[src/rtl/mb_addr_select.sv]
`default_nettype none
// +-----------------------------------------------------------------------------
// | Module      : mb_addr_select
// | Description : Chooses the MAC/IP for the Ethernet stack, taking the MCU's
// |               addresses when valid and falling back to defaults on timeout.
// | Revision    : 1.0 - initial release
// +-----------------------------------------------------------------------------
module mb_addr_select #(
  parameter logic [47:0] DEFAULT_MAC    = 48'h001CC0A2225D,
  parameter logic [31:0] DEFAULT_IP     = 32'h00000000,
  parameter logic [31:0] TIMEOUT_CYCLES = 32'd122880000
) (
  input  logic        clock,
  input  logic        reset,
  input  logic [47:0] mac_in,
  input  logic [31:0] ip_in,
  input  logic        addr_read,
  output logic [47:0] mac_out,
  output logic [31:0] ip_out,
  output logic        static_ip,
  output logic        locked,
  output logic        mac_from_mcu,
  output logic        ip_from_mcu,
  output logic        timed_out
);

  localparam logic [2:0] c_st_wait           = 3'd0;
  localparam logic [2:0] c_st_capture        = 3'd1;
  localparam logic [2:0] c_st_check          = 3'd2;
  localparam logic [2:0] c_st_locked_default = 3'd3;
  localparam logic [2:0] c_st_locked_mcu     = 3'd4;

  localparam logic [31:0] c_timeout_last = TIMEOUT_CYCLES - 32'd1;

  logic [2:0]  r_state;
  logic [2:0]  w_state_next;
  logic [31:0] r_count;
  logic [31:0] w_count_next;
  logic [47:0] r_mac_shadow;
  logic [47:0] w_mac_shadow_next;
  logic [31:0] r_ip_shadow;
  logic [31:0] w_ip_shadow_next;

  logic [47:0] r_mac_out;
  logic [47:0] w_mac_out_next;
  logic [31:0] r_ip_out;
  logic [31:0] w_ip_out_next;
  logic        r_static_ip;
  logic        w_static_ip_next;
  logic        r_locked;
  logic        w_locked_next;
  logic        r_mac_from_mcu;
  logic        w_mac_from_mcu_next;
  logic        r_ip_from_mcu;
  logic        w_ip_from_mcu_next;
  logic        r_timed_out;
  logic        w_timed_out_next;

  logic [7:0]  w_ip_octet;
  logic        w_mac_valid;
  logic        w_ip_valid;
  logic        w_timeout_hit;

  // Bit 40 is the multicast bit of the first transmitted MAC octet.
  assign w_mac_valid   = (r_mac_shadow != 48'd0) && !r_mac_shadow[40];
  assign w_ip_octet    = r_ip_shadow[31:24];
  assign w_ip_valid    = (w_ip_octet != 8'd0) && (w_ip_octet != 8'd127) && (w_ip_octet < 8'd224);
  assign w_timeout_hit = (TIMEOUT_CYCLES != 32'd0) && (r_count == c_timeout_last);

  always_ff @(posedge clock) begin
    if (reset) begin
      r_state <= c_st_wait;
    end else begin
      r_state <= w_state_next;
    end
  end

  // addr_read wins over a coincident timeout terminal count.
  always_comb begin
    w_state_next = r_state;
    case (r_state)
      c_st_wait: begin
        if (addr_read) begin
          w_state_next = c_st_capture;
        end else if (w_timeout_hit) begin
          w_state_next = c_st_locked_default;
        end
      end
      c_st_capture:        w_state_next = c_st_check;
      c_st_check:          w_state_next = c_st_locked_mcu;
      c_st_locked_default: begin
        if (addr_read) begin
          w_state_next = c_st_capture;
        end
      end
      c_st_locked_mcu:     w_state_next = c_st_locked_mcu;
      default:             w_state_next = c_st_wait;
    endcase
  end

  always_comb begin
    w_count_next        = r_count;
    w_mac_shadow_next   = r_mac_shadow;
    w_ip_shadow_next    = r_ip_shadow;
    w_mac_out_next      = r_mac_out;
    w_ip_out_next       = r_ip_out;
    w_static_ip_next    = r_static_ip;
    w_locked_next       = r_locked;
    w_mac_from_mcu_next = r_mac_from_mcu;
    w_ip_from_mcu_next  = r_ip_from_mcu;
    w_timed_out_next    = r_timed_out;
    case (r_state)
      c_st_wait: begin
        if (!addr_read) begin
          if (w_timeout_hit) begin
            w_mac_out_next      = DEFAULT_MAC;
            w_ip_out_next       = DEFAULT_IP;
            w_static_ip_next    = 1'b0;
            w_mac_from_mcu_next = 1'b0;
            w_ip_from_mcu_next  = 1'b0;
            w_locked_next       = 1'b1;
            w_timed_out_next    = 1'b1;
          end else begin
            w_count_next = r_count + 32'd1;
          end
        end
      end
      c_st_capture: begin
        w_mac_shadow_next = mac_in;
        w_ip_shadow_next  = ip_in;
      end
      // timed_out is left alone so a late MCU update keeps the diagnostic.
      c_st_check: begin
        w_mac_out_next      = w_mac_valid ? r_mac_shadow : DEFAULT_MAC;
        w_ip_out_next       = w_ip_valid ? r_ip_shadow : DEFAULT_IP;
        w_static_ip_next    = w_ip_valid;
        w_ip_from_mcu_next  = w_ip_valid;
        w_mac_from_mcu_next = w_mac_valid;
        w_locked_next       = 1'b1;
      end
      default: begin
      end
    endcase
  end

  always_ff @(posedge clock) begin
    if (reset) begin
      r_count        <= 32'd0;
      r_mac_shadow   <= 48'd0;
      r_ip_shadow    <= 32'd0;
      r_mac_out      <= DEFAULT_MAC;
      r_ip_out       <= DEFAULT_IP;
      r_static_ip    <= 1'b0;
      r_locked       <= 1'b0;
      r_mac_from_mcu <= 1'b0;
      r_ip_from_mcu  <= 1'b0;
      r_timed_out    <= 1'b0;
    end else begin
      r_count        <= w_count_next;
      r_mac_shadow   <= w_mac_shadow_next;
      r_ip_shadow    <= w_ip_shadow_next;
      r_mac_out      <= w_mac_out_next;
      r_ip_out       <= w_ip_out_next;
      r_static_ip    <= w_static_ip_next;
      r_locked       <= w_locked_next;
      r_mac_from_mcu <= w_mac_from_mcu_next;
      r_ip_from_mcu  <= w_ip_from_mcu_next;
      r_timed_out    <= w_timed_out_next;
    end
  end

  assign mac_out      = r_mac_out;
  assign ip_out       = r_ip_out;
  assign static_ip    = r_static_ip;
  assign locked       = r_locked;
  assign mac_from_mcu = r_mac_from_mcu;
  assign ip_from_mcu  = r_ip_from_mcu;
  assign timed_out    = r_timed_out;

endmodule
`default_nettype wire

[config.mk]
export PLATFORM = asap7
export DESIGN_NAME = mb_addr_select
export DESIGN_NICKNAME = d
export VERILOG_FILES = /design/src/rtl/mb_addr_select.sv
export SDC_FILE = /design/constraint.sdc
export NUM_CORES = 1
export LEC_CHECK = 0
export BUFFER_PORTS_ARGS = -buffer_cell BUFx2_ASAP7_75t_R
export CAP_MARGIN = 20
export CORE_UTILIZATION = 45
export CORNER = TC
export CTS_BUF_LIST = BUFx2_ASAP7_75t_R BUFx4_ASAP7_75t_R BUFx8_ASAP7_75t_R
export DETAILED_ROUTE_END_ITERATION = 12
export HOLD_SLACK_MARGIN = 10.0
export PLACE_DENSITY_LB_ADDON = 0.25
export SETUP_SLACK_MARGIN = 20.0
export SYNTH_ARGS = -nofsm -noshare
export SYNTH_HDL_FRONTEND = slang
export SYNTH_SLANG_ARGS = --single-unit
[constraint.sdc]
# times in ps, capacitances in fF
create_clock -name clock -period 380 [get_ports clock]
set_input_delay 76 -clock clock [delete_from_list [all_inputs] [get_ports clock]]
set_output_delay 76 -clock clock [all_outputs]
set_load 2 [all_outputs]
* After elaboration in Yosys (flattened, before gate mapping) *
Cells that the tools add are included.

word-level totals
  bits of input ports = 83
  word-level logic and storage cells = 56
  register bits = 199
  output and inout bits = 85

cells by class
  add/sub/neg operators = 1
  order comparisons = 1
  mux-type cells = 19
  reductions and logical operators = 13
  bitwise logic cells = 2
  eq/ne operators = 10

operators with widths
  cell                                              number
  2-to-1 mux 48 bit                                 3
  2-to-1 mux 32 bit                                 3
  case mux 48 bit (2 select lines)                  1
  case mux 32 bit (2 select lines)                  1
  nonzero test 48 bit                               1
  adder 32 x 1 -> 32 bit (second input constant)    1
  == test 32 x 27 -> 1 bit (second input constant)  1
  case mux 3 bit (4 select lines)                   1
  2-to-1 mux 3 bit                                  3
  AND reduction 3 bit                               3
  < comparator 8 bit (second input constant)        1
  != test 8 x 7 -> 1 bit (second input constant)    1
  nonzero test 8 bit                                1
  == test 3 x 2 -> 1 bit (second input constant)    2
  != test 2 bit (second input constant)             3
  case mux 1 bit (2 select lines)                   3
  2-to-1 mux 1 bit                                  4
  == test 3 x 1 -> 1 bit (second input constant)    1
  == test 3 bit (second input constant)             1
  logical AND 1 bit                                 3
  zero test 3 bit                                   1
  != test 3 bit (second input constant)             1
  NOT 1 bit                                         2
  AND reduction 2 bit                               1
  other kinds (3)                                   3

* Longest topological paths before layout *
Gate-level depths: netlist (run 1).

  word-level depth = 5
  depth in mapped cells = 9
  mapped depth without buffers = 5

* Worst setup path before layout (run 1) *
OpenSTA, ideal clock, no wires.

  path kind = reg2reg
  from = register r_count[1]
  to = register r_count[7]
  path slack = 52.8 ps
  library setup time = 20.2 ps
  required time = 359.8 ps
  buffers on the path = 3
  arrival = 307.0 ps
  period minus slack after synthesis = 327.2 ps
  stages on the path, launching flop included = 9
  cell sequence = DFFHQNx1 -> OR4x1 -> BUFx3 -> OR4x1 -> OR4x1 -> BUFx6f -> BUFx12f -> NAND3x2 -> AND3x2

on the way
  cells in the longest elaborated chain, start to end = 3
  elaborated cells on any way between the ends = 4
  classes of those cells = add/sub: 1; eq/ne: 1; bitwise: 1; reduce/logical: 1

RTL lines
  element                                                                         RTL line  source
  from (decl)                                                                     37        logic [31:0] r_count;
  from (signal assigned)                                                          159       r_count <= w_count_next;
  parallel branches: the longest is 3 deep, another holds adder 32 x 1 -> 32 bit  --

Several ways; the timed one is not identified.
A chain may end at the register's enable or synchronous reset.

* Worst setup path after layout (run 1) *
  from = register r_count[4]
  to = register r_mac_out[46] (netlist: mac_out[46])

on the way
  cells in the longest elaborated chain, start to end = 3

RTL lines
  element                               RTL line  source
  == test 32 x 27 -> 1 bit              68        assign w_timeout_hit = (TIMEOUT_CYCLES != 32'd0) && (r_count == c_timeout_last);
  != test 2 bit (no source line)        --
  AND reduction 3 bit (no source line)  --
  to (signal assigned)                  162       r_mac_out <= w_mac_out_next;
  to (decl)                             44        logic [47:0] r_mac_out;

Every way passes these cells.

==> key figures, run 1 <==
Cells and area
  • Final core utilization: 52.65%
  • # diodes: 0
  • Final nets: 1102
  • Fin area: 139.5 sq um
  • Share of cells above drive strength 1: 34.34%
  • Area Overhead vs Synth: 15.20%

Min path
  • Hold/Removal Path Class: input pin to register

Timing
  • RSZ-0062 raised after global routing: no
  • Setup-failing EPs final: 0
  • F_max: 2903 MHz
  • WHS: 19.89 ps
  • Layout Skew: 8.186 ps
  • Fin crit period: 344.5 ps
  • Slew Viols, Final: 0
  • Final TNS setup: 0 ps
  • Rel. slew slack: 39.46%
  • Tightest Pin Transition: 193.7 ps
  • Final hold violation count: 0
  • Final cycle utilization of the critical path: 90.65%
  • Final worst slack: 35.52 ps

Logic synthesis
  • Cell variety after synth: 35
  • Largest family of logic cells by synthesized area: compound AO/OA/AOI/OAI gates
  • Synthesized area: 121.1 sq um
  • Post-synth net total: 965
  • Compound-Gate Fraction of Synth Area: 22.88%
  • Adder-Cell Fraction of Synth Area: 0.1083%
  • Syn avg cell area: 0.1373 sq um
  • Yosys top cell by area: DFFHQNx1
  • Xor/xnor share of the synthesized area: 0.2648%
  • Synth Register Bits: 198
  • Largest cells by area after synthesis: DFFHQNx1 (48%), OA211x2 (8.8%), NAND2x1 (7.0%)
  • Register area share after synthesis: 47.66%
  • Simple-gate portion of the synthesized area: 18.80%
  • Cells after Synth: 882
  • Synth warn: 1
  • Top-area cell type share of the netlist area: 47.66%

GRT
  • Pin count of the biggest net entering global routing: 134
  • Global-route wire length before repair: 3800 um
  • Vias in the first global route: 7539
  • Grt total ovfl: 0
  • M4 Use GR: 3.961%
  • GRT Resource Usage Total: 8.500%
  • M2 global-route usage: 20.26%
  • M3 GRT Util: 15.54%
  • GRT Max-Usage Layer: M2

Place
  • Hpwl dp: 1682 um
  • Pre-CTS setup slack: 31.22 ps
  • Routability Congestion: 0.5709
  • Dpl cell area: 133.6 sq um
  • I/O Buffers: 166

Job
  • Max_cap viols: 0

Setup path
  • CP Cell Sequence: OR5x1 > NOR3x1 > AND4x2 > NOR3x1 > BUFx3 > AO32x1
  • Crit path max fanout: 33
  • Critical path's top delay family: simple AND/OR/NAND/NOR gates
  • Critical Path Source Type: register
  • Crit. End Element: register
  • Max stage delay cell, worst path: OR5x1
  • WP buf/inv: 1
  • Slowest cell delay on critical path: 68 ps
  • Worst EP required: 454 ps
  • WP data arrival: 419 ps
  • CP Class: register to register
  • Most used cell, CP: NOR3x1

Clocking
  • Root buf cell: BUFx4
  • CTS sink cnt: 198
  • CTS tree: done
  • CTS H-tree depth: 4
  • Num CTS Buffers: 17
  • CTS max path bufs: 2
  • Clock Latency Late Sink: 83 ps
  • Clk pin slew, worst setup/hold paths: 22 ps

Die
  • Die height: 18.41 um
  • Effective utilization at floorplan: 45.70%
  • Row cnt: 60
  • Io pins: 168
  • Core Area: 265.1 sq um
  • Die X: 18.41 um
  • DIE AREA: 338.8 sq um

Routing
  • M2 Wirelength: 968 um
  • Via/cell ratio: 7.260
  • M4 routed wirelength: 279 um
  • DRC violations left: 0
  • M3 WL post-DR: 1085 um
  • Drt first pass iters: 4
  • Vias: 8356
  • ANT nets after route: 0
  • Drt first-iter violations: 276
  • WL per Instance: 2.094 um
  • WL final: 2410 um

Pwr
  • Pleak: 122.6 nW
  • Peak supply drop: 0.005387 V
  • Power density over the cells: 13170 nW/um^2

Outcome
  • Outcome: complete, no violations
[logic make-up (layout without fill, tap and decap cells)]
logic type,Yosys count,in the layout
AO/OA/AOI/OAI,216,216
XOR/XNOR,2,2
adder cells (fa/ha/maj),1,1
buffers and inverters,227,376
flip-flops,198,198
other,1,1
AND/OR/NAND/NOR,237,237
[final timing paths]
check,startpoint,depth (start not counted),slack [ps],to
min reg2reg,r_ip_shadow[2],1,49,ip_out[2]
min,reset,2,20,r_count[20]
max reg2reg,r_count[4],6,36,mac_out[46]
max,r_count[4],6,36,mac_out[46]
[metal layers]
layer,part of all wire (%),up-vias
M1,-,3333
M2,40,4452
M3,45,472
M4,12,99
M5,3.2,0
M6,0,0
M7,0,-
[cell usage after synthesis]
| library cell | n |
|---|---|
| AND2x2 | 8 |
| AND3x1 | 23 |
| AND3x2 | 2 |
| AND4x1 | 22 |
| AND5x1 | 12 |
| AO21x1 | 19 |
| AO22x1 | 1 |
| AO31x2 | 4 |
| AO32x1 | 32 |
| AOI211x1 | 2 |
| AOI21x1 | 5 |
| BUFx12f | 1 |
| BUFx2 | 59 |
| BUFx3 | 5 |
| BUFx4f | 3 |
| BUFx6f | 1 |
| DFFHQNx1 | 198 |
| INVx1 | 158 |
| MAJx2 | 1 |
| NAND2x1 | 97 |
| NAND3x1 | 1 |
| NAND3x2 | 1 |
| NOR2x1 | 12 |
| NOR3x1 | 6 |
| OA211x2 | 91 |
| OA21x2 | 6 |
| OA31x2 | 16 |
| OAI21x1 | 8 |
| OAI22x1 | 32 |
| OR2x2 | 3 |
| OR3x1 | 15 |
| OR4x1 | 27 |
| OR5x1 | 8 |
| TIELOx1 | 1 |
| XNOR2x2 | 2 |
[placed cells by master, fill, tap and decap left out, drive strengths merged, types with 15 or more instances in the layout]
cell type and n:
AND4 22, OA31 16, INV 165, AND3 25, OA211 91, NAND2 97
AO21 19, OR3 15, OAI22 32, DFFHQN 198, AO32 32, OR4 27
BUF 204
[registers in the layout (all words and copies together), names as in the netlist]
signal,count
ip_from_mcu,1
ip_out,32
locked,1
mac_from_mcu,1
mac_out,47
r_count,32
r_ip_shadow,32
r_mac_shadow,48
r_state,3
timed_out,1
[power breakdown]
part / total, W / switching [W] / internal (W)
registers: 0.000898 / 0.0000908 / 0.000807
clock network: 0.000426 / 0.000252 / 0.000174
logic: 0.000514 / 0.000263 / 0.000251
[area by class of cell]
cell class                      count  area (sq um)
Clock buffer                       17         2.901
Clock inverter                     14         3.003
Fill cell                        1351         125.5
Inverter                          158         6.940
Multi-Input combinational cell    456         50.96
Sequential cell                   198         57.74
Tap cell                          120         3.499
Tie cell                            1       0.04374
Timing Repair Buffer              187         14.46
[timing repair]
action,in CTS,in global routing
gates resized for setup,0,1
setup endpoints to repair,0,33
setup buffers,0,0
hold buffers,0,0
[metrics by stage]
step / power, W / cells
floorplan: 0.001352 / 882
finish: 0.001838 / 1151
global placement: 0.001433 / 1120
detailed placement: 0.001437 / 1120
CTS: 0.001844 / 1151
global route: 0.001896 / 1151
(Power assumes the default switching activity.)
==> inputs of run 2 (changes only) <==
--- a/config.mk
+++ b/config.mk
@@ -5,6 +5,7 @@
 export SDC_FILE = /design/constraint.sdc
 export NUM_CORES = 1
 export LEC_CHECK = 0
+export ABC_AREA = 1
 export BUFFER_PORTS_ARGS = -buffer_cell BUFx2_ASAP7_75t_R
 export CAP_MARGIN = 20
 export CORE_UTILIZATION = 45
==> run 2 against run 1 <==
Net effect: non-clock buffer count is 15 higher; global-route usage is 0.45 points higher; critical path depth is 2 lower.
==> key figures, run 2 <==
Clocking
  • Clock Latency Late Sink: 83 ps
  • CTS max path bufs: 2
  • CTS H-tree depth: 4
  • Num CTS Buffers: 17
  • Root buf cell: BUFx4
  • CTS sink cnt: 198
  • Clk pin slew, worst setup/hold paths: 23 ps
  • Hold Buf Count CTS: 0
  • CTS tree: done

Logic synthesis
  • Cells after Synth: 1193
  • Yosys top cell by area: DFFHQNx1
  • Cell variety after synth: 27
  • Syn avg cell area: 0.1259 sq um
  • Synth Register Bits: 198
  • Top-area cell type share of the netlist area: 38.44%
  • Largest cells by area after synthesis: DFFHQNx1 (38%), NAND2x1 (12%), AOI21x1 (9.2%)
  • Post-synth net total: 1276
  • Register area share after synthesis: 38.44%
  • Synth warn: 1
  • Most numerous cell in the Yosys netlist: INVx1
  • Asr flop ratio synth: 0%
  • Synthesized area: 150.2 sq um
  • Top cells by count, synth: INVx1 (209), NAND2x1 (204), DFFHQNx1 (198), AOI21x1 (119), OR3x1 (82)
  • Main synth FF type: DFFHQNx1

Cells and area
  • # diodes: 0
  • Largest Register: r_mac_shadow
  • Max reg flops: 48
  • Fin area: 169.5 sq um
  • Commonest non-fill, non-tap cells in the layout: INVx1 (208), DFFHQNx1 (196), NAND2x1 (174)
  • Final nets: 1420
  • Commonest non-fill, non-tap cell in the layout: INVx1
  • Share of cells above drive strength 1: 29.78%
  • Area Overhead vs Synth: 12.83%

Setup path
  • WP buf/inv: 2
  • CP Class: register to register
  • Critical path's top delay family: buffers and inverters
  • Crit path max fanout: 83
  • CP Cell Sequence: BUFx4 > NOR2x1 > BUFx6f > OA211x2
  • Critical Path Source Type: register
  • Max stage delay cell, worst path: DFFHQNx2
  • Crit. End Element: register
  • Slowest cell delay on critical path: 63 ps
  • WP data arrival: 427 ps
  • Worst EP required: 455 ps

Die
  • Io pins: 168
  • Row cnt: 67
  • Core Area: 329.2 sq um
  • Effective utilization at floorplan: 45.63%
  • Die X: 20.27 um
  • DIE AREA: 410.8 sq um
  • Die height: 20.27 um

Pwr
  • Peak supply drop: 0.004100 V
  • Pleak: 152.3 nW
  • Power density over the cells: 12370 nW/um^2

Timing
  • Layout Skew: 6.672 ps
  • Rel. slew slack: 20.64%
  • Final cycle utilization of the critical path: 92.41%
  • RSZ-0062 raised after global routing: no
  • F_max: 2848 MHz
  • Final TNS setup: 0 ps
  • Slew Viols, Final: 0
  • Final hold violation count: 0
  • Setup-failing EPs final: 0
  • Fin crit period: 351.2 ps
  • Tightest Pin Transition: 254.0 ps

Routing
  • WL final: 2953 um
  • DRC violations left: 0
  • M4 routed wirelength: 239 um
  • Drt first-iter violations: 338
  • Vias: 10110
  • ANT nets after route: 0
  • Highest metal used: M5
  • Drt first pass iters: 4
  • WL per Instance: 1.990 um
  • M2 Wirelength: 1166 um
  • M3 WL post-DR: 1435 um
  • Via/cell ratio: 6.812

Place
  • Dpl cell area: 164.0 sq um
  • Hpwl dp: 2086 um
  • I/O Buffers: 166
  • Routability Congestion: 0.5656

GRT
  • GRT Resource Usage Total: 8.951%
  • Pin count of the biggest net entering global routing: 84
  • Global-route wire length before repair: 4740 um
  • Grt total ovfl: 0
  • Vias in the first global route: 9627

Job
  • Max_cap viols: 0

Outcome
  • Outcome: complete, no violations

Min path
  • Hold/Removal Path Class: input pin to register
## run 2: layout make-up
class / count / area (sq um)
Fill cell: 1738 / 159.7
Multi-Input combinational cell: 707 / 77.74
Sequential cell: 198 / 57.77
Timing Repair Buffer: 202 / 16.17
Inverter: 210 / 9.273
Tap cell: 134 / 3.907
Clock buffer: 23 / 3.747
Clock inverter: 9 / 0.8311
Tie cell: 1 / 0.04374
## run 2: cell families (layout without fill, tap and decap cells)
family          after synthesis  after routing  synth area share, %
other cells                   1              1              0.02912
compound gates              230            230                17.65
simple gates                460            460                31.12
flops                       198            198                38.44
buf+inv                     287            444                10.95
xor+xnor                     17             17                1.815
## run 2: through the flow
stage	cells	total power [W]	hold WS [ps]	util (%)	setup WS, ps
2_1_floorplan	1193	0.001609	60.92	-	9.249
3_3_place_gp	1443	0.001691	60.82	49.81	28.36
3_5_place_dp	1443	0.001695	61.60	49.81	24.20
4_1_cts	1475	0.002102	38.69	51.23	22.01
5_1_grt	1484	0.002167	36.10	51.48	24.73
6_report	1484	0.002096	42.11	51.48	28.83
## run 2: path summary, 6_finish.rpt
path	startpoint	to	slack (ps)	depth (start not counted)
max	r_state[0]	r_mac_shadow[26]	29	4
min	mac_in[45]	r_mac_shadow[45]	42	3
max reg2reg	r_state[0]	r_mac_shadow[26]	29	4
min reg2reg	r_count[3]	r_count[3]	67	2
## run 2: power by group
group	internal, W	switching [W]	total (W)
combinational	0.000299	0.000486	0.000785
clock	0.000199	0.000227	0.000426
sequential	0.000823	0.0000629	0.000886
## run 2: routing by layer
metal  up-vias  GRT usage, %
M7           -             0
M6           0             0
M5           0         2.734
M4         126         2.696
M3         480         17.59
M2        5426         20.66
M1        4077             -
## run 2: what timing repair did
| item | CTS | global route |
|---|---|---|
| pin swaps | 0 | 4 |
| hold endpoints to repair | 0 | 0 |
| setup buffers | 0 | 9 |
| endpoints found under the setup margin | 7 | 115 |
| gates resized for setup | 2 | 2 |
## run 2: worst reg2reg max path, stage delays in order (launching register included)
cell and delay [ps]:
DFFHQNx2 63, BUFx4 59, NOR2x1 103, BUFx6f 39, OA211x2 81
